### src/rtl/alu_serial_seq_if.sv
// Request/response bundle between a client and the bit-serial ALU sequencer.
// Request side: in_valid/in_ready with opcode and operands.
// Response side: out_valid/out_ready with result, carry and zero flags.
interface alu_serial_seq_if #(
  parameter int WIDTH = 8
);
  logic             in_valid;
  logic             in_ready;
  logic [2:0]       opcode;
  logic [WIDTH-1:0] a_in;
  logic [WIDTH-1:0] b_in;
  logic             out_valid;
  logic             out_ready;
  logic [WIDTH-1:0] result;
  logic             carry;
  logic             zero;

  // Client side: issues requests, consumes results.
  modport master (
    output in_valid, opcode, a_in, b_in, out_ready,
    input  in_ready, out_valid, result, carry, zero
  );

  // Sequencer side: accepts requests, produces results.
  modport slave (
    input  in_valid, opcode, a_in, b_in, out_ready,
    output in_ready, out_valid, result, carry, zero
  );
endinterface

### src/rtl/alu_serial_seq.sv
// Bit-serial ALU sequencer: one 1-bit slice evaluates WIDTH bits LSB first.
// Latency: out_valid rises WIDTH edges after the accepting edge.
// Backpressure: result held in DONE until out_ready; no new request accepted until back in IDLE.
module alu_serial_seq #(
  parameter int WIDTH = 8
) (
  input logic         clk,
  input logic         rst,
  alu_serial_seq_if.slave bus
);

  localparam int CW = $clog2(WIDTH);

  typedef enum logic [1:0] {
    IDLE = 2'd0,
    RUN  = 2'd1,
    DONE = 2'd2
  } state_t;

  // Slice control bits packed as {op0, op1, op2, op3, op4}:
  // op0/op1 invert A/B, op2 masks carry-in from o, op3 masks the OR term, op4 masks the AND term.
  function automatic logic [4:0] op_ctl(input logic [2:0] op);
    case (op)
      3'b000:  op_ctl = 5'b00000; // ADD
      3'b001:  op_ctl = 5'b01000; // SUB
      3'b010:  op_ctl = 5'b00110; // AND
      3'b011:  op_ctl = 5'b00101; // OR
      3'b100:  op_ctl = 5'b00100; // XOR
      3'b101:  op_ctl = 5'b11101; // NAND
      3'b110:  op_ctl = 5'b11110; // NOR
      default: op_ctl = 5'b10100; // XNOR
    endcase
  endfunction

  // SUB starts with carry-in 1 so that a + ~b + 1 gives a - b.
  function automatic logic op_cin(input logic [2:0] op);
    op_cin = (op == 3'b001);
  endfunction

  function automatic logic op_arith(input logic [2:0] op);
    op_arith = (op == 3'b000) || (op == 3'b001);
  endfunction

  state_t           state;
  state_t           state_nxt;

  logic [WIDTH-1:0] a_q;
  logic [WIDTH-1:0] b_q;
  logic [2:0]       op_q;
  logic [CW-1:0]    cnt;
  logic             cin_q;
  logic [WIDTH-1:0] res_q;
  logic             carry_q;
  logic             zero_q;

  logic             accept;
  logic             in_ready;
  logic             out_valid;
  logic             last_bit;

  logic [4:0]       ctl;
  logic             sa;
  logic             sb;
  logic             s_o;
  logic             s_cout;
  logic [WIDTH-1:0] res_nxt;

  assign last_bit = (cnt == CW'(WIDTH - 1));

  // One ALU slice on the current bit, plus the result word with that bit replaced.
  always_comb begin
    ctl     = op_ctl(op_q);
    sa      = a_q[cnt] ^ ctl[4];
    sb      = b_q[cnt] ^ ctl[3];
    s_cout  = (sa & sb) | (sa & cin_q) | (sb & cin_q);
    s_o     = (sa & sb & ~ctl[0]) ^ ((sa | sb) & ~ctl[1]) ^ (cin_q & ~ctl[2]);
    res_nxt = res_q;
    res_nxt[cnt] = s_o;
  end

  // State register.
  always_ff @(posedge clk or posedge rst) begin
    if (rst) begin
      state <= IDLE;
    end else begin
      state <= state_nxt;
    end
  end

  // Next state and handshake outputs; requests only accepted in IDLE.
  always_comb begin
    state_nxt = state;
    in_ready  = 1'b0;
    out_valid = 1'b0;
    accept    = 1'b0;
    case (state)
      IDLE: begin
        in_ready = 1'b1;
        if (bus.in_valid) begin
          accept    = 1'b1;
          state_nxt = RUN;
        end
      end
      RUN: begin
        if (last_bit) begin
          state_nxt = DONE;
        end
      end
      DONE: begin
        out_valid = 1'b1;
        if (bus.out_ready) begin
          state_nxt = IDLE;
        end
      end
      default: begin
        state_nxt = IDLE;
      end
    endcase
  end

  // Operand latch, bit counter, carry register and result/flag registers.
  always_ff @(posedge clk or posedge rst) begin
    if (rst) begin
      a_q     <= '0;
      b_q     <= '0;
      op_q    <= '0;
      cnt     <= '0;
      cin_q   <= 1'b0;
      res_q   <= '0;
      carry_q <= 1'b0;
      zero_q  <= 1'b0;
    end else if (accept) begin
      a_q   <= bus.a_in;
      b_q   <= bus.b_in;
      op_q  <= bus.opcode;
      cin_q <= op_cin(bus.opcode);
      cnt   <= '0;
    end else if (state == RUN) begin
      res_q <= res_nxt;
      cin_q <= s_cout;
      if (last_bit) begin
        // All bits of res_nxt belong to this operation once the top bit is written.
        carry_q <= op_arith(op_q) ? s_cout : 1'b0;
        zero_q  <= (res_nxt == '0);
        cnt     <= '0;
      end else begin
        cnt <= cnt + CW'(1);
      end
    end
  end

  assign bus.in_ready  = in_ready;
  assign bus.out_valid = out_valid;
  assign bus.result    = res_q;
  assign bus.carry     = carry_q;
  assign bus.zero      = zero_q;

endmodule

### src/flat_wrapper.sv
// flat-port wrapper written by rule: the top's interface ports become plain ports
module alu_serial_seq_flat 
#(
  parameter int WIDTH = 8
)
  (clk, rst, bus_in_valid, bus_opcode, bus_a_in, bus_b_in, bus_out_ready, bus_in_ready, bus_out_valid, bus_result, bus_carry, bus_zero);
  alu_serial_seq_if #(.WIDTH(WIDTH)) bus_i ();
  input logic clk;
  input logic rst;
  input wire logic [$bits(bus_i.in_valid)-1:0] bus_in_valid;
  input wire logic [$bits(bus_i.opcode)-1:0] bus_opcode;
  input wire logic [$bits(bus_i.a_in)-1:0] bus_a_in;
  input wire logic [$bits(bus_i.b_in)-1:0] bus_b_in;
  input wire logic [$bits(bus_i.out_ready)-1:0] bus_out_ready;
  output wire logic [$bits(bus_i.in_ready)-1:0] bus_in_ready;
  output wire logic [$bits(bus_i.out_valid)-1:0] bus_out_valid;
  output wire logic [$bits(bus_i.result)-1:0] bus_result;
  output wire logic [$bits(bus_i.carry)-1:0] bus_carry;
  output wire logic [$bits(bus_i.zero)-1:0] bus_zero;
  assign bus_i.in_valid = bus_in_valid;
  assign bus_i.opcode = bus_opcode;
  assign bus_i.a_in = bus_a_in;
  assign bus_i.b_in = bus_b_in;
  assign bus_i.out_ready = bus_out_ready;
  assign bus_in_ready = bus_i.in_ready;
  assign bus_out_valid = bus_i.out_valid;
  assign bus_result = bus_i.result;
  assign bus_carry = bus_i.carry;
  assign bus_zero = bus_i.zero;
  alu_serial_seq #(.WIDTH(WIDTH)) u_core (.clk(clk), .rst(rst), .bus(bus_i));
endmodule
### config.mk
export PLATFORM = asap7
export DESIGN_NAME = alu_serial_seq_flat
export DESIGN_NICKNAME = d
export VERILOG_FILES = /design/src/rtl/alu_serial_seq_if.sv /design/src/rtl/alu_serial_seq.sv /design/src/flat_wrapper.sv
export SDC_FILE = /design/constraint.sdc
export NUM_CORES = 1
export LEC_CHECK = 0
export ABC_CLOCK_PERIOD_IN_PS = 404
export BUFFER_PORTS_ARGS = -buffer_cell BUFx2_ASAP7_75t_R
export CAP_MARGIN = 20
export CORE_UTILIZATION = 50
export CORNER = TC
export CTS_CLUSTER_DIAMETER = 40
export DETAILED_ROUTE_END_ITERATION = 10
export PLACE_DENSITY = 0.73
export SLEW_MARGIN = 20
export SYNTH_ARGS = -nofsm -noshare
export SYNTH_HDL_FRONTEND = slang
export SYNTH_SLANG_ARGS = --single-unit
### constraint.sdc
# times in ps, capacitances in fF
create_clock -name clk -period 404 [get_ports clk]
set_input_delay 80.8 -clock clk [delete_from_list [all_inputs] [get_ports clk]]
set_output_delay 80.8 -clock clk [all_outputs]
set_load 1 [all_outputs]
### asap7_excerpts/config.mk
# Some lines of asap7/config.mk
# The design's config.mk overrides what is set with ?=.
export DONT_USE_CELLS          = *x1p*_ASAP7* *xp*_ASAP7*
export DONT_USE_CELLS          += SDF* ICG*
export MIN_ROUTING_LAYER       ?= M2
export MIN_CLK_ROUTING_LAYER   ?= M4
export MAX_ROUTING_LAYER       ?= M7
### asap7_excerpts/tech.lef
# Some lines of asap7/lef/asap7_tech_1x_201209.lef
LAYER M2
  TYPE ROUTING ;
  DIRECTION HORIZONTAL ;
  WIDTH 0.018 ;
  PITCH 0.045 0.036 ;
END M2
LAYER M3
  TYPE ROUTING ;
  DIRECTION VERTICAL ;
  PITCH 0.036 ;
  WIDTH 0.018 ;
END M3
LAYER M4
  TYPE ROUTING ;
  DIRECTION HORIZONTAL ;
  PITCH 0.048 ;
  WIDTH 0.024 ;
END M4
LAYER M5
  TYPE ROUTING ;
  DIRECTION VERTICAL ;
  PITCH 0.048 ;
  WIDTH 0.024 ;
END M5
LAYER M6
  TYPE ROUTING ;
  DIRECTION HORIZONTAL ;
  PITCH 0.064 ;
  WIDTH 0.032 ;
END M6
LAYER M7
  TYPE ROUTING ;
  DIRECTION VERTICAL ;
  PITCH 0.064 ;
  WIDTH 0.032 ;
  TYPE ROUTING ;
  DIRECTION VERTICAL ;
END M7
# Some lines of asap7/lef/asap7sc7p5t_28_R_1x_220121a.lef
SITE asap7sc7p5t
  CLASS CORE ;
  SIZE 0.054 BY 0.270 ;
END asap7sc7p5t
### asap7_excerpts/setRC.tcl
# Some lines of asap7/setRC.tcl
# kohm/um and fF/um, for estimates until the routed wires are extracted.
set_layer_rc -layer M2 -resistance 4.62311E-02 -capacitance 1.84542E-01
set_layer_rc -layer M3 -resistance 3.63251E-02 -capacitance 1.53955E-01
set_layer_rc -layer M4 -resistance 2.03083E-02 -capacitance 1.89434E-01
set_layer_rc -layer M5 -resistance 1.93005E-02 -capacitance 1.71593E-01
set_layer_rc -layer M6 -resistance 1.18619E-02 -capacitance 1.76146E-01
set_layer_rc -layer M7 -resistance 1.25311E-02 -capacitance 1.47030E-01
set_wire_rc -signal -resistance 3.23151E-02 -capacitance 1.73323E-01
set_wire_rc -clock -resistance 5.13971E-02 -capacitance 1.44549E-01
### asap7_excerpts/cells.lib
/* Excerpt of the cell library that the flow read, with its values unchanged. It holds, for a
   selection of cell families, the type with the most instances after synthesis of run 1. It also
   covers part of the worst setup path after synthesis of run 1. Delay tables are given for some
   arcs of that path, cut to the rows and columns near its slews and loads. The other tables are
   samples, cut to their first index points. Units and nominal conditions, the same in each file,
   are given once. Other cells, attributes and tables are omitted. */
/* asap7/lib/NLDM/asap7sc7p5t_AO_RVT_TT_nldm_211120.lib.gz */
library (asap7sc7p5t_AO_RVT_TT_nldm_211120) {
  delay_model : table_lookup;
  capacitive_load_unit (1,ff);
  leakage_power_unit : "1pW";
  time_unit : "1ps";
  voltage_unit : "1V";
  input_threshold_pct_fall : 50;
  input_threshold_pct_rise : 50;
  nom_temperature : 25;
  nom_voltage : 0.7;
  output_threshold_pct_fall : 50;
  output_threshold_pct_rise : 50;
  slew_lower_threshold_pct_fall : 10;
  slew_lower_threshold_pct_rise : 10;
  slew_upper_threshold_pct_fall : 90;
  slew_upper_threshold_pct_rise : 90;
  operating_conditions (PVT_0P7V_25C) {
    process : 1;
    temperature : 25;
    voltage : 0.7;
  }
  cell (AO21x1_ASAP7_75t_R) {
    area : 0.08748;
    leakage_power () {
      value : 121.333;
    }
    pin (Y) {
      direction : output;
      function : "(A1 * A2) + (B)";
      max_capacitance : 46.08;
    }
    pin (A1) {
      direction : input;
      capacitance : 0.556025;
    }
    pin (A2) {
      direction : input;
      capacitance : 0.57002;
    }
    pin (B) {
      direction : input;
      capacitance : 0.570737;
    }
  }
}
/* asap7/lib/NLDM/asap7sc7p5t_INVBUF_RVT_TT_nldm_220122.lib.gz */
library (asap7sc7p5t_INVBUF_RVT_TT_nldm_211120) {
  lu_table_template (delay_template_7x7_x1) {
    variable_1 : input_net_transition;
    variable_2 : total_output_net_capacitance;
  }
  cell (BUFx6f_ASAP7_75t_R) {
    area : 0.1458;
    pin (Y) {
      direction : output;
      function : "A";
      max_capacitance : 184.32;
      timing () {
        related_pin : "A";
        timing_sense : positive_unate;
        timing_type : combinational;
        cell_fall (delay_template_7x7_x1) {
          index_1 ("40, 80");
          index_2 ("2.88, 5.76");
          values ( \
            "27.2737, 29.6023", \
            "35.5785, 38.1133" \
          );
        }
      }
    }
    pin (A) {
      direction : input;
      capacitance : 1.20287;
    }
  }
  cell (INVx1_ASAP7_75t_R) {
    area : 0.04374;
    leakage_power () {
      value : 51.1588;
    }
    pin (Y) {
      direction : output;
      function : "!A";
      max_capacitance : 46.08;
    }
    pin (A) {
      direction : input;
      capacitance : 0.619928;
    }
  }
}
/* asap7/lib/NLDM/asap7sc7p5t_OA_RVT_TT_nldm_211120.lib.gz */
library (asap7sc7p5t_OA_RVT_TT_nldm_211120) {
  lu_table_template (delay_template_7x7_x1) {
    variable_1 : input_net_transition;
    variable_2 : total_output_net_capacitance;
  }
  cell (OA21x2_ASAP7_75t_R) {
    area : 0.10206;
    leakage_power () {
      value : 177.822;
    }
    pin (Y) {
      direction : output;
      function : "(A1 * B) + (A2 * B)";
      max_capacitance : 92.16;
    }
    pin (A1) {
      direction : input;
      capacitance : 0.554684;
    }
    pin (A2) {
      direction : input;
      capacitance : 0.584891;
    }
    pin (B) {
      direction : input;
      capacitance : 0.572654;
    }
  }
  cell (OA31x2_ASAP7_75t_R) {
    area : 0.2187;
    pin (Y) {
      direction : output;
      function : "(A1 * B1) + (A2 * B1) + (A3 * B1)";
      max_capacitance : 92.16;
      timing () {
        related_pin : "A1";
        timing_sense : positive_unate;
        timing_type : combinational;
        cell_rise (delay_template_7x7_x1) {
          index_1 ("10, 20, 40");
          index_2 ("1.44, 2.88");
          values ( \
            "29.1432, 33.15", \
            "32.2112, 36.2225", \
            "38.744, 42.7384" \
          );
        }
      }
    }
    pin (A1) {
      direction : input;
      capacitance : 0.881756;
    }
    pin (A2) {
      direction : input;
      capacitance : 0.886317;
    }
    pin (A3) {
      direction : input;
      capacitance : 1.06364;
    }
    pin (B1) {
      direction : input;
      capacitance : 0.5018;
    }
  }
}
/* asap7/lib/NLDM/asap7sc7p5t_SEQ_RVT_TT_nldm_220123.lib */
library (asap7sc7p5t_SEQ_RVT_TT_nldm_220123) {
  lu_table_template (delay_template_7x7) {
    variable_1 : input_net_transition;
    variable_2 : total_output_net_capacitance;
  }
  power_lut_template (passive_power_template_7x1) {
    variable_1 : input_transition_time;
  }
  cell (DFFASRHQNx1_ASAP7_75t_R) {
    area : 0.37908;
    leakage_power () {
      value : 288.555;
    }
    pin (QN) {
      direction : output;
      function : "IQN";
      max_capacitance : 46.08;
      timing () {
        related_pin : "CLK";
        timing_sense : non_unate;
        timing_type : rising_edge;
        cell_fall (delay_template_7x7) {
          index_1 ("5, 10");
          index_2 ("1.44, 2.88, 5.76, 11.52");
          values ( \
            "58.133, 67.2161, 80.6453, 102.26", \
            "59.8579, 68.9454, 82.3745, 103.994" \
          );
        }
      }
    }
    pin (CLK) {
      direction : input;
      capacitance : 0.462899;
      internal_power () {
        when : "(!D * !RESETN * !SETN * !QN)";
        rise_power (passive_power_template_7x1) {
          index_1 ("5, 10, 20");
          values ( \
            "0.267014, 0.264108, 0.259228" \
          );
        }
      }
    }
    pin (D) {
      direction : input;
      capacitance : 0.561679;
    }
    pin (RESETN) {
      direction : input;
      capacitance : 0.73979;
    }
    pin (SETN) {
      direction : input;
      capacitance : 1.07945;
    }
    ff (IQN,IQNN) {
      clear : "!SETN";
      clocked_on : "CLK";
      next_state : "!D";
      preset : "!RESETN";
    }
  }
}
/* asap7/lib/NLDM/asap7sc7p5t_SIMPLE_RVT_TT_nldm_211120.lib.gz */
library (asap7sc7p5t_SIMPLE_RVT_TT_nldm_211120) {
  lu_table_template (delay_template_7x7_x1) {
    variable_1 : input_net_transition;
    variable_2 : total_output_net_capacitance;
  }
  power_lut_template (power_template_7x7_x1) {
    variable_1 : input_transition_time;
    variable_2 : total_output_net_capacitance;
  }
  cell (AND5x2_ASAP7_75t_R) {
    area : 0.2916;
    pin (Y) {
      direction : output;
      function : "(A * B * C * D * E)";
      max_capacitance : 368.64;
      timing () {
        related_pin : "E";
        timing_sense : positive_unate;
        timing_type : combinational;
        cell_rise (delay_template_7x7_x1) {
          index_1 ("10, 20, 40");
          index_2 ("5.76, 11.52");
          values ( \
            "50.8171, 63.9418", \
            "52.7088, 65.8344", \
            "55.7327, 68.8504" \
          );
        }
      }
    }
    pin (A) {
      direction : input;
      capacitance : 0.997415;
    }
    pin (B) {
      direction : input;
      capacitance : 0.948971;
    }
    pin (C) {
      direction : input;
      capacitance : 0.977818;
    }
    pin (D) {
      direction : input;
      capacitance : 0.947618;
    }
    pin (E) {
      direction : input;
      capacitance : 0.934934;
    }
  }
  cell (NAND2x1_ASAP7_75t_R) {
    area : 0.08748;
    leakage_power () {
      value : 91.2355;
    }
    pin (Y) {
      direction : output;
      function : "(!A) + (!B)";
      max_capacitance : 46.08;
      internal_power () {
        related_pin : "B";
        rise_power (power_template_7x7_x1) {
          index_1 ("5, 10");
          index_2 ("0.72, 1.44");
          values ( \
            "0.193895, 0.201608", \
            "0.186267, 0.19231" \
          );
        }
      }
    }
    pin (A) {
      direction : input;
      capacitance : 0.990183;
    }
    pin (B) {
      direction : input;
      capacitance : 0.990331;
    }
  }
  cell (NAND3x2_ASAP7_75t_R) {
    area : 0.2916;
    pin (Y) {
      direction : output;
      function : "(!A) + (!B) + (!C)";
      max_capacitance : 92.16;
      timing () {
        related_pin : "B";
        timing_sense : negative_unate;
        timing_type : combinational;
        cell_rise (delay_template_7x7_x1) {
          index_1 ("20, 40");
          index_2 ("2.88, 5.76");
          values ( \
            "20.8976, 26.8154", \
            "27.7696, 34.2778" \
          );
        }
      }
    }
    pin (A) {
      direction : input;
      capacitance : 2.64384;
    }
    pin (B) {
      direction : input;
      capacitance : 2.58437;
    }
    pin (C) {
      direction : input;
      capacitance : 2.38467;
    }
  }
  cell (OR3x2_ASAP7_75t_R) {
    area : 0.10206;
    pin (Y) {
      direction : output;
      function : "(A) + (B) + (C)";
      max_capacitance : 92.16;
      timing () {
        related_pin : "B";
        timing_sense : positive_unate;
        timing_type : combinational;
        cell_fall (delay_template_7x7_x1) {
          index_1 ("10, 20, 40");
          index_2 ("2.88, 5.76, 11.52");
          values ( \
            "39.5707, 46.188, 57.2336", \
            "41.9452, 48.5763, 59.6367", \
            "46.7935, 53.415, 64.4207" \
          );
        }
      }
    }
    pin (A) {
      direction : input;
      capacitance : 0.59146;
    }
    pin (B) {
      direction : input;
      capacitance : 0.551112;
    }
    pin (C) {
      direction : input;
      capacitance : 0.58047;
    }
  }
}
After elaboration in Yosys (flattened, before gate mapping). Cells that the tools add are included.

Flip-flop bits (word level): 35. Input port bits: 23. Logic and storage cells: 73. Output and inout bits: 12.

Mux-type cells: 22. $add $sub $neg: 1. Reductions and logical operators: 9. Bitwise operators: 17. Eq/ne operators: 13. Order comparisons: 2.

Operator list (count): $pmux 5 s7 (1); $eq 3x3->1 const B (4); $mux 1 (10); $mux 3 (3); $bwmux 8 (1); $logic_not 8->1 (1); $and 1x1->1 (6); $bmux 1 s3 (2); $eq 3x1->1 const B (2); $eq 3x2->1 const B (2); $mux 2 (3); $pmux 2 s3 (1); $reduce_and 3->1 (2); $lt 3x4->1 const B (1); $ne 2x2->1 const B (2); $not 1->1 (4); $xor 1x1->1 (4); $add 3x1->3 const B (1); $demux 1 s3 (1); $ge 3x1->1 const B (1); $logic_not 3->1 (1); $or 1x1->1 (3); $eq 2x1->1 const B (1); $eq 2x2->1 const B (1); other kinds (6) (6).

Depth between registers and ports, before layout. Gate-level depths: netlist of run 1.

Depth after elaboration: 9. Mapped depth: 9.

Least setup slack after synthesis of run 1. Ideal clock, no wire load.

Path kind: reg-to-reg. Start: reg u_core.cnt[0]. End: reg u_core.res_q[3] (netlist: u_core.bus.result[3]). Clock period less this slack: 376.0 ps. Data arrival time: 357.1 ps. Path slack: 28.0 ps. Cell stages (with the launch flop): 9. Library setup time: 18.9 ps. Cell sequence: DFFASRHQNx1 BUFx6f OA211x2 OR3x2 NAND3x2 AND4x2 OA31x2 AND5x2 OA21x2.

Cells in the longest elaborated chain, start to end: 8. Elaborated cells between the ends (all ways): 18. Those cells by class: 2 x order compare; 7 x mux; 8 x bitwise; 1 x reduce/logical.

Ends and longest elaborated chain: from (decl) (RTL line alu_serial_seq.sv:50) `logic [CW-1:0] cnt;`; from (signal assigned) (RTL line alu_serial_seq.sv:147) `cnt <= cnt + CW'(1);`; $bmux 1 s3 (on tied branches) (RTL line alu_serial_seq.sv:73, alu_serial_seq.sv:74); $mux 1 (on tied branches) (RTL line alu_serial_seq.sv:73, alu_serial_seq.sv:74); $xor 1x1->1 (on tied branches) (RTL line alu_serial_seq.sv:73, alu_serial_seq.sv:74); $and 1x1->1 / $or 1x1->1 (equally long branches) (RTL line alu_serial_seq.sv:76) `s_o = (sa & sb & ~ctl[0]) ^ ((sa | sb) & ~ctl[1]) ^ (cin_q & ~ctl[2]);`; $and 1x1->1 (RTL line alu_serial_seq.sv:76); $xor 1x1->1 (2 in series) (RTL line alu_serial_seq.sv:76); $bwmux 8 * (RTL line alu_serial_seq.sv:78) `res_nxt[cnt] = s_o;`; to (signal assigned) (RTL line alu_serial_seq.sv:139) `res_q <= res_nxt;`; to (decl) (RTL line alu_serial_seq.sv:52) `logic [WIDTH-1:0] res_q;`.

Every way passes the cells marked *; elsewhere a longest branch is shown, timed or not. The select of a mux whose other input is x is not followed. A chain may end at the register's enable or synchronous reset.

Worst setup path in the final report of run 1.
Start: reg u_core.cnt[1]. End: reg u_core.res_q[0] (netlist: u_core.bus.result[0]).

The elaborated chain is that of the path after synthesis.

Cells and area after synthesis of run 1, for the excerpt's cell types.
Instances and area: DFFASRHQNx1 (count 35, area 13.268 µm²); NAND2x1 (count 32, area 2.799 µm²); OA21x2 (count 26, area 2.654 µm²); INVx1 (count 25, area 1.094 µm²); AO21x1 (count 20, area 1.750 µm²); BUFx6f (count 2, area 0.292 µm²); AND5x2 (count 1, area 0.292 µm²); NAND3x2 (count 1, area 0.292 µm²); OA31x2 (count 1, area 0.219 µm²); OR3x2 (count 1, area 0.102 µm²); types not in the excerpt (22) (count 67, area 6.780 µm²); all cells (count 211, area 29.539 µm²).

Cell delays on the worst setup path before layout of run 1. Ideal clock, no wire load.

Path kind: reg-to-reg. Clock arrival at the launching flip-flop: 0.0 ps.

Arc by arc: DFFASRHQNx1 (pins CLK->QN, transitions rise->fall, input slew 0.0 ps, load 3.79 fF, arc delay 69.7 ps); BUFx6f (pins A->Y, transitions fall->fall, input slew 44.0 ps, load 5.57 fF, arc delay 30.3 ps); OA211x2 (pins C->Y, transitions fall->fall, input slew 12.3 ps, load 0.55 fF, arc delay 36.9 ps); OR3x2 (pins B->Y, transitions fall->fall, input slew 12.5 ps, load 3.05 fF, arc delay 40.6 ps); NAND3x2 (pins B->Y, transitions fall->rise, input slew 20.3 ps, load 3.98 fF, arc delay 23.3 ps); AND4x2 (pins D->Y, transitions rise->rise, input slew 31.4 ps, load 3.23 fF, arc delay 45.6 ps); OA31x2 (pins A1->Y, transitions rise->rise, input slew 25.4 ps, load 0.93 fF, arc delay 32.6 ps); AND5x2 (pins E->Y, transitions rise->rise, input slew 11.5 ps, load 5.55 fF, arc delay 50.6 ps); OA21x2 (pins A1->Y, transitions rise->rise, input slew 34.1 ps, load 0.56 fF, arc delay 27.5 ps).

Data arrival time: 357.1 ps. Required time: 385.1 ps. Path slack: 28.0 ps.

==> impl_metrics.json, run 1 <==
{
  "ys_warn_count": 1,
  "hpwl_um": 397,
  "hold_class": "in -> reg",
  "synth-seq-cells": 35,
  "synth.yosys.seq_area_share_pct": 44.9,
  "die_x_um": 9.69,
  "hold_viol_final": 0,
  "clkPwrFrac_pct": 6.9,
  "fill_cells": 342,
  "ir_worst_vdd_v": 0.00364,
  "syn2layout_area_growth_pct": 20.9,
  "wl_um": 506,
  "cp.required_ps": 439,
  "end_kind": "flip-flop",
  "worstPathMaxFanout": 20,
  "start_kind": "flip-flop",
  "switching_share_pct": 41.1,
  "maxSlewViolCount": 0,
  "combPwrFrac_pct": 61.1,
  "syn_area_um2": 29.5,
  "clock.fmax_ghz": 2.59,
  "cts_buffers": 5,
  "grt_pass1_wl_um": 858,
  "cts_root_buffer": "BUFx2",
  "max_slew_margin_pct": 52.8,
  "cts_hold_buf": 0,
  "fp.dieH_um": 9.69,
  "drv_cap": 0,
  "rsz0062_at_grt": "no",
  "post-route-min-period_ps": 385,
  "m3WireLength_um": 258,
  "diodes": 0,
  "ys_types": 32,
  "mostFrequentLayoutCells": "40 x BUFx2, 35 x DFFASRHQNx1, 35 x TIEHIx1, 32 x NAND2x1, 26 x OA21x2",
  "p_per_area_mw_per_mm2": 18400,
  "dr_total_vias": 2085,
  "status": "completed",
  "clkLatencyLatePin_ps": 50,
  "critical_path_class": "reg -> reg",
  "grt_overflow": 0,
  "drive_gt1_share_pct": 36.0,
  "syn_area_per_cell_um2": 0.140,
  "p_int_mw": 0.388,
  "final_common_cell": "BUFx2",
  "cts_tree": "built",
  "yosys_most_used_dff": "DFFASRHQNx1",
  "grtUsageTotal_pct": 7.41,
  "sequentialPowerShare_pct": 32.0,
  "period_share_pct": 95.4,
  "syn_inst": 211,
  "drtIter0Drc": 16,
  "core_um2": 57.6,
  "setup_viol": 0,
  "routabilityCongestion": 0.515,
  "final.setup.tns_ps": 0,
  "async_flop_share_pct": 100,
  "ant_nets": 0,
  "via_per_inst": 6.10,
  "dieArea_um2": 93.8,
  "drcViolationCount": 0,
  "start_util_pct": 51.3,
  "grt_pass1_vias": 2021,
  "fin_skew_ps": 4.17,
  "drt-pass1-iter-count": 3,
  "p_leak_nw": 22.8,
  "ios": 35,
  "htree_levels": 2,
  "cts.sinks": 35,
  "wire_per_inst_um": 1.48,
  "wl_m4_um": 48,
  "port_buffers": 34,
  "fin_nets": 310,
  "wl_m2_um": 182,
  "grt_max_degree": 30,
  "final_util_pct": 62.0,
  "clockBufferDepth": 2,
  "cts.reportedPaths.clkPinSlew_ps": 30,
  "row_count": 28,
  "worst_pin_slew_ps": 151,
  "crit_arrival_ps": 420,
  "switchingPower_mw": 0.270
}
[kinds of logic after synthesis]
kind of cell,after synthesis,share of synthesized area (%)
other,1,0.148
flip-flops,35,44.9
AND/OR/NAND/NOR,74,24.4
AO/OA/AOI/OAI,65,23.5
buffers and inverters,35,6.56
adder cells (fa/ha/maj),1,0.444
[registers in the layout, summed over array words and instances (netlist names)]
| register | flops |
|---|---|
| u_core.bus.result | 8 |
| u_core.a_q | 8 |
| u_core.op_q | 3 |
| u_core.state | 2 |
| u_core.cnt | 3 |
| u_core.b_q | 8 |
| u_core.bus.zero | 1 |
| u_core.cin_q | 1 |
| u_core.bus.carry | 1 |
[critical path: stages (launching register included)]
cell	delay (ps)
DFFASRHQNx1	64
BUFx6f	29
NAND2x1	11
OA211x2	36
OR3x2	41
NAND3x2	25
AND4x2	47
OA31x2	33
AND5x2	52
AO21x2	28
[final cells by class]
class                           count  area, um2  area share, %
Multi-Input combinational cell    140       14.3           40.1
Sequential cell                    35       13.3           37.2
Timing Repair Buffer               43       3.32           9.31
Tap cell                           56       1.63           4.57
Tie cell                           35       1.53           4.29
Inverter                           27       1.21           3.39
Clock buffer                        6      0.437           1.22
[synthesized netlist by cell type, types with 2 or more instances]
| library cell | n | area share [%] |
|---|---|---|
| OR3x1 | 4 | 1.2 |
| INVx2 | 2 | 0.39 |
| AND3x1 | 4 | 1.2 |
| AND2x2 | 9 | 2.7 |
| AND4x1 | 7 | 2.4 |
| INVx1 | 25 | 3.7 |
| NAND2x1 | 32 | 9.5 |
| NOR2x1 | 5 | 1.5 |
| OAI21x1 | 4 | 1.6 |
| BUFx2 | 6 | 1.5 |
| AOI211x1 | 2 | 1.2 |
| OA211x2 | 4 | 1.6 |
| OA21x2 | 26 | 9.0 |
| DFFASRHQNx1 | 35 | 45 |
| OR2x2 | 2 | 0.59 |
| OR4x1 | 5 | 1.7 |
| AO21x1 | 20 | 5.9 |
| BUFx6f | 2 | 0.99 |
| AO21x2 | 4 | 1.4 |
[stage by stage]
step | setup WS, ps | instances | hold slack, ps | cell area (um2) | total power, mW
after global routing | 6.77 | 342 | 44.0 | 35.7 | 0.686
after CTS | 11.0 | 342 | 46.6 | 35.7 | 0.660
after detailed placement | 16.2 | 336 | 58.7 | 35.3 | 0.616
final | 18.6 | 342 | 47.6 | 35.7 | 0.658
after global placement | 21.9 | 336 | 57.3 | 35.3 | 0.611
after floorplan | 28.0 | 245 | 55.2 | 31.0 | 0.557
[repair_timing]
action                     in CTS  in global routing
setup buffers                   0                  0
setup endpoints to repair       0                  5
resized for setup               0                  1
[per-layer routing]
metal / GRT usage, % / share of wire (%)
M6: 0 / 0
M2: 15.2 / 36
M3: 15.2 / 51
M7: 0 / 0
M4: 3.24 / 9.5
M5: 2.54 / 3.4
[power by group through the flow]
stage          combinational (mW)  sequential, mW  clock, mW
3_5_place_dp                0.402           0.214          0
3_3_place_gp                0.397           0.214          0
4_1_cts                     0.402           0.211     0.0463
2_1_floorplan               0.348           0.209          0
6_report                    0.402           0.211     0.0455
5_1_grt                     0.423           0.214     0.0489
[path summary, 6_finish.rpt]
path / from / end / slack, ps / depth (start not counted)
max: u_core.cnt[1] / u_core.bus.result[0] / 19 / 9
min: bus_a_in[2] / u_core.a_q[2] / 48 / 2
max reg2reg: u_core.cnt[1] / u_core.bus.result[0] / 19 / 9
min reg2reg: u_core.bus.zero / u_core.bus.zero / 57 / 1
max in group asynchronous: rst / u_core.b_q[6] / 247 / 3
min in group asynchronous: rst / u_core.a_q[3] / 60 / 2
Power figures use the tool's default switching activity.
==> run 2, diff against run 1 <==
--- a/config.mk
+++ b/config.mk
@@ -8,11 +8,11 @@
 export ABC_CLOCK_PERIOD_IN_PS = 404
 export BUFFER_PORTS_ARGS = -buffer_cell BUFx2_ASAP7_75t_R
 export CAP_MARGIN = 20
-export CORE_UTILIZATION = 50
+export CORE_UTILIZATION = 57
 export CORNER = TC
 export CTS_CLUSTER_DIAMETER = 40
 export DETAILED_ROUTE_END_ITERATION = 10
-export PLACE_DENSITY = 0.73
+export PLACE_DENSITY = 0.87
 export SLEW_MARGIN = 20
 export SYNTH_ARGS = -nofsm -noshare
 export SYNTH_HDL_FRONTEND = slang
==> run 2 against run 1 <==
Effect of this change:
- combinational power barely moved
- wire length fell by 3.2%
- core utilization rose by 9.5 points
- setup slack got worse by 4.6 ps
- final area rose by 0.29%
- die area fell by 9.8%
- clock skew rose by 1.1 ps
- final cell count fell by 0.88%
- first-iteration DRC count rose to 2.8 times the previous value
- flip-flop and latch count did not move
- hold slack got worse by 5.2 ps
- via count fell by 2.2%
==> impl_metrics.json, run 2 (synthesis gave the netlist of run 1 again) <==
{
  "post_cts_resize_count": 0,
  "reg2reg_from": "u_core.cnt[0]",
  "wl_m2_um": 180,
  "clkLatencyLatePin_ps": 53,
  "core_um2": 50.0,
  "clockBufferDepth": 2,
  "crit_arrival_ps": 427,
  "path_common_cell": "BUFx3",
  "grt_pass1_vias": 1897,
  "hold_depth": 2,
  "wire_per_inst_um": 1.45,
  "max_stage_delay_ps": 77,
  "worstPathMaxFanout": 10,
  "start_kind": "flip-flop",
  "dieArea_um2": 84.6,
  "p_per_area_mw_per_mm2": 18800,
  "clock.fmax_ghz": 2.56,
  "cp.required_ps": 441,
  "grt_max_degree": 31,
  "htree_levels": 2,
  "diodes": 0,
  "fp.dieH_um": 9.20,
  "cts.sinks": 35,
  "final_util_pct": 71.6,
  "cts_root_buffer": "BUFx2",
  "wl_m4_um": 52,
  "reg2reg_slack_ps": 14,
  "drive_gt1_share_pct": 36.2,
  "dr_total_vias": 2039,
  "hold_viol_final": 0,
  "cts_buffers": 5,
  "hpwl_um": 396,
  "r2r-end": "u_core.bus.result[3]",
  "cts_hold_buf": 0,
  "grt_pass1_wl_um": 819,
  "worstHoldStart": "bus_b_in[0]",
  "fin_nets": 309,
  "final.setup.tns_ps": 0,
  "path_cells": "BUFx3 > NOR2x1 > AND3x1 > AOI211x1 > NAND3x1 > BUFx3 > AO221x1 > OA31x2 > AND5x2 > OA21x2",
  "drcViolationCount": 0,
  "fin_skew_ps": 5.31,
  "m3WireLength_um": 244,
  "holdWs_ps": 42.3,
  "mostFrequentLayoutCells": "39 x BUFx2, 35 x DFFASRHQNx1, 35 x TIEHIx1, 32 x NAND2x1, 26 x OA21x2",
  "hold_class": "in -> reg",
  "grt_overflow": 0,
  "critical_path_class": "reg -> reg",
  "rsz0062_at_grt": "no",
  "wl_um": 490,
  "slowest_stage": "DFFASRHQNx1",
  "p_leak_nw": 23.2,
  "drt-pass1-iter-count": 3,
  "grtUsageTotal_pct": 7.46,
  "max_slew_margin_pct": 57.3,
  "port_buffers": 34,
  "reg2reg_depth": 10,
  "fill_cells": 269,
  "cp.buffers_inverters": 2,
  "syn2layout_area_growth_pct": 21.2,
  "setup_viol": 0,
  "worst_pin_slew_ps": 137,
  "start_util_pct": 59.0,
  "critPathTopFamily": "simple AND/OR/NAND/NOR gates",
  "ios": 35,
  "cts.reportedPaths.clkPinSlew_ps": 37,
  "preCtsSetupSlack_ps": 17.8,
  "period_share_pct": 96.6,
  "layout_setup_ws_ps": 13.9,
  "via_per_inst": 6.01,
  "routabilityCongestion": 0.515,
  "ant_nets": 0,
  "final_common_cell": "BUFx2",
  "crit_cells": 10,
  "ir_worst_vdd_v": 0.00410,
  "maxSlewViolCount": 0,
  "postCtsSetupBuffers": 0,
  "end_kind": "flip-flop",
  "cts_tree": "built",
  "status": "completed",
  "drtIter0Drc": 44,
  "post-route-min-period_ps": 390,
  "row_count": 26,
  "total_power_mw": 0.672,
  "die_x_um": 9.20,
  "hold_end": "u_core.b_q[0]",
  "drv_cap": 0
}
## run 2: cell count changes in the layout (fill, tap and decap cells not counted), sizes merged
cell	change
INV	+2
BUF	-1
## run 2: how the worst max path moves through the flow
stage,start,end,slack (ps)
after floorplan,u_core.cnt[0],u_core.bus.result[3],28
after global placement,u_core.cnt[0],u_core.bus.result[4],22
after detailed placement,u_core.cnt[0],u_core.bus.result[3],18
after CTS,u_core.cnt[0],u_core.bus.result[3],9
after global routing,u_core.cnt[0],u_core.bus.result[6],3
final,u_core.cnt[0],u_core.bus.result[3],14
## run 2: layout make-up
type                    instances  area, um2  area share, %
multi-input cells             140       14.3           39.9
flip-flops and latches         35       13.3           37.1
repair buffers                 42       3.24           9.04
tie cells                      35       1.53           4.28
well taps                      52       1.52           4.23
inverters                      27       1.21           3.38
clock buffers                   6      0.569           1.59
clock inverters                 2      0.175          0.489
## run 2: per-stage QoR
| step | cell area (um2) | std cells |
|---|---|---|
| after floorplan | 31.0 | 245 |
| after global placement | 35.1 | 331 |
| after detailed placement | 35.1 | 331 |
| after CTS | 35.8 | 339 |
| after global routing | 35.8 | 339 |
| final | 35.8 | 339 |
## run 2: routing by layer
metal  part of all wire, %  global-route usage [%]  vias up
M7                       0                       0        -
M6                       0                       0        0
M5                     2.7                    2.09        0
M4                      11                    3.14       13
M3                      50                    14.8      114
M2                      37                    16.4     1080
M1                       -                       -      832
## run 2: power by group
| part | switching (mW) | internal [mW] |
|---|---|---|
| sequential | 0.0382 | 0.172 |
| clock | 0.0368 | 0.0256 |
| combinational | 0.201 | 0.199 |
| total | 0.276 | 0.396 |
## run 2: worst reg2reg max path, delay by kind of cell, from the launching register on
| kind | cells | stage delay (ps) |
|---|---|---|
| AOI/OAI and AO/OA | 4 | 103 |
| DFF | 1 | 77 |
| and+or+nand+nor | 4 | 132 |
| buffers and inverters | 2 | 62 |
==> run 3, diff against run 2 <==
--- a/config.mk
+++ b/config.mk
@@ -8,11 +8,13 @@
 export ABC_CLOCK_PERIOD_IN_PS = 404
 export BUFFER_PORTS_ARGS = -buffer_cell BUFx2_ASAP7_75t_R
 export CAP_MARGIN = 20
+export CORE_ASPECT_RATIO = 1.25
 export CORE_UTILIZATION = 57
 export CORNER = TC
 export CTS_CLUSTER_DIAMETER = 40
 export DETAILED_ROUTE_END_ITERATION = 10
 export PLACE_DENSITY = 0.87
+export REMOVE_ABC_BUFFERS = 1
 export SLEW_MARGIN = 20
 export SYNTH_ARGS = -nofsm -noshare
 export SYNTH_HDL_FRONTEND = slang
==> run 3 against run 2 <==
Effect of this change:
- wire length grew 2.0%
- first-iteration DRC count grew 120%
- clock skew shrank 0.71 ps
- via count grew 1.9%
- sequential power is essentially flat
- setup slack gained 0.40 ps
- register-to-register slack is essentially flat
- die area grew 0.21%
- global-route usage grew 0.49 points
- core utilization grew 0.97 points
- final area grew 1.1%
- critical path depth shrank 1
==> impl_metrics.json, run 3 (synthesis gave the netlist of run 1 again) <==
{
  "start_util_pct": 59.2,
  "wire_per_inst_um": 1.44,
  "grt_pass1_vias": 1978,
  "fin_nets": 311,
  "fin_skew_ps": 4.60,
  "via_per_inst": 5.99,
  "row_count": 29,
  "grtUsageTotal_pct": 7.95,
  "critical_path_class": "reg -> reg",
  "diodes": 0,
  "dp_cells": 338,
  "drv_cap": 0,
  "max_slew_margin_pct": 54.5,
  "setup_viol": 0,
  "grt_pass1_wl_um": 856,
  "final_common_cell": "BUFx2",
  "ir_worst_vdd_v": 0.00388,
  "dr_total_vias": 2078,
  "worst_pin_slew_ps": 146,
  "cts.sinks": 35,
  "fin_cells": 347,
  "die_x_um": 8.44,
  "worstPathMaxFanout": 10,
  "ant_nets": 0,
  "clkLatencyLatePin_ps": 52,
  "mostFrequentLayoutCells": "40 x BUFx2, 35 x DFFASRHQNx1, 35 x TIEHIx1, 32 x NAND2x1, 26 x OA21x2",
  "drcViolationCount": 0,
  "drt-pass1-iter-count": 2,
  "routabilityCongestion": 0.510,
  "clock.fmax_ghz": 2.57,
  "clockBufferDepth": 2,
  "cp.required_ps": 440,
  "start_kind": "flip-flop",
  "post-route-min-period_ps": 390,
  "hold_class": "in -> reg",
  "ios": 35,
  "hpwl_um": 404,
  "port_buffers": 34,
  "htree_levels": 2,
  "grt_max_degree": 31,
  "status": "completed",
  "cts_hold_buf": 0,
  "hold_viol_final": 0,
  "drive_gt1_share_pct": 36.3,
  "rsz0062_at_grt": "no",
  "crit_arrival_ps": 426,
  "holdWs_ps": 45.0,
  "end_kind": "flip-flop",
  "p_per_area_mw_per_mm2": 18800,
  "syn2layout_area_growth_pct": 22.5,
  "dieArea_um2": 84.8,
  "core_um2": 49.9,
  "cts_root_buffer": "BUFx2",
  "cts.reportedPaths.clkPinSlew_ps": 32,
  "p_leak_nw": 23.4,
  "cts_buffers": 5,
  "period_share_pct": 96.5,
  "wl_um": 500,
  "grt_overflow": 0,
  "fp.dieH_um": 10.0,
  "drtIter0Drc": 95,
  "cts_tree": "built",
  "maxSlewViolCount": 0
}
run 3: changes by cell type in the layout (fill, tap and decap cells not counted), sizes merged:
cell / before / now
BUF: 48 / 52
INV: 29 / 27
run 3: repair_timing:
| item | in CTS | in global routing |
|---|---|---|
| setup endpoints to repair | 0 | 8 |
| resized for setup | 0 | 0 |
| setup buffers | 0 | 1 |
run 3: layer usage:
metal  wire length [um]  track usage, %  vias up
M7                    0               0        -
M5                   15            2.26        0
M6                    0               0        0
M3                  273            16.9       99
M1                    -               -      836
M2                  164            16.2     1124
M4                   47            3.43       19
run 3: power by group:
group / leakage (nW) / internal (mW) / switching [mW]
Sequential: 6.34 / 0.172 / 0.0376
Combinational: 16.1 / 0.202 / 0.204
Clock: 0.887 / 0.0314 / 0.0328
Total: 23.4 / 0.405 / 0.275
run 3: path summary, 6_finish.rpt:
kind                                  from                   end  slack, ps  depth (start not counted)
max                          u_core.cnt[0]  u_core.bus.result[5]         14                          9
min                            bus_a_in[6]         u_core.a_q[6]         45                          2
max reg2reg                  u_core.cnt[0]  u_core.bus.result[5]         14                          9
min reg2reg                u_core.bus.zero       u_core.bus.zero         57                          1
max in group asynchronous              rst        u_core.op_q[1]        254                          3
min in group asynchronous              rst         u_core.a_q[6]         56                          2
run 3: worst max-delay path, stage by stage (launching register included):
cell	delay (ps)
DFFASRHQNx1	67
BUFx3	31
NOR2x1	23
AND3x1	23
AOI211x1	21
AO21x1	40
AND4x2	50
OA31x2	34
AND5x2	52
OA21x2	29
run 3: area by class of cell:
type	instances	area (um2)
multi-input combinational	140	14.3
fill	278	13.7
sequential	35	13.3
timing repair buffer	44	3.41
tap	58	1.69
tie	35	1.53
inverter	27	1.21
clock buffer	8	0.787
run 3: per-stage QoR:
stage | area, um2 | total power, mW | setup TNS, ps | worst slack (ps) | utilization (%)
finish | 36.2 | 0.680 | 0 | 14.3 | 72.5
detailed placement | 35.3 | 0.616 | 0 | 12.9 | 70.8
CTS | 36.1 | 0.678 | 0 | 7.07 | 72.4
global placement | 35.3 | 0.610 | 0 | 23.3 | 70.8
global route | 36.2 | 0.707 | 0 | 3.37 | 72.5
floorplan | 30.3 | 0.544 | -37.1 | -6.09 | -
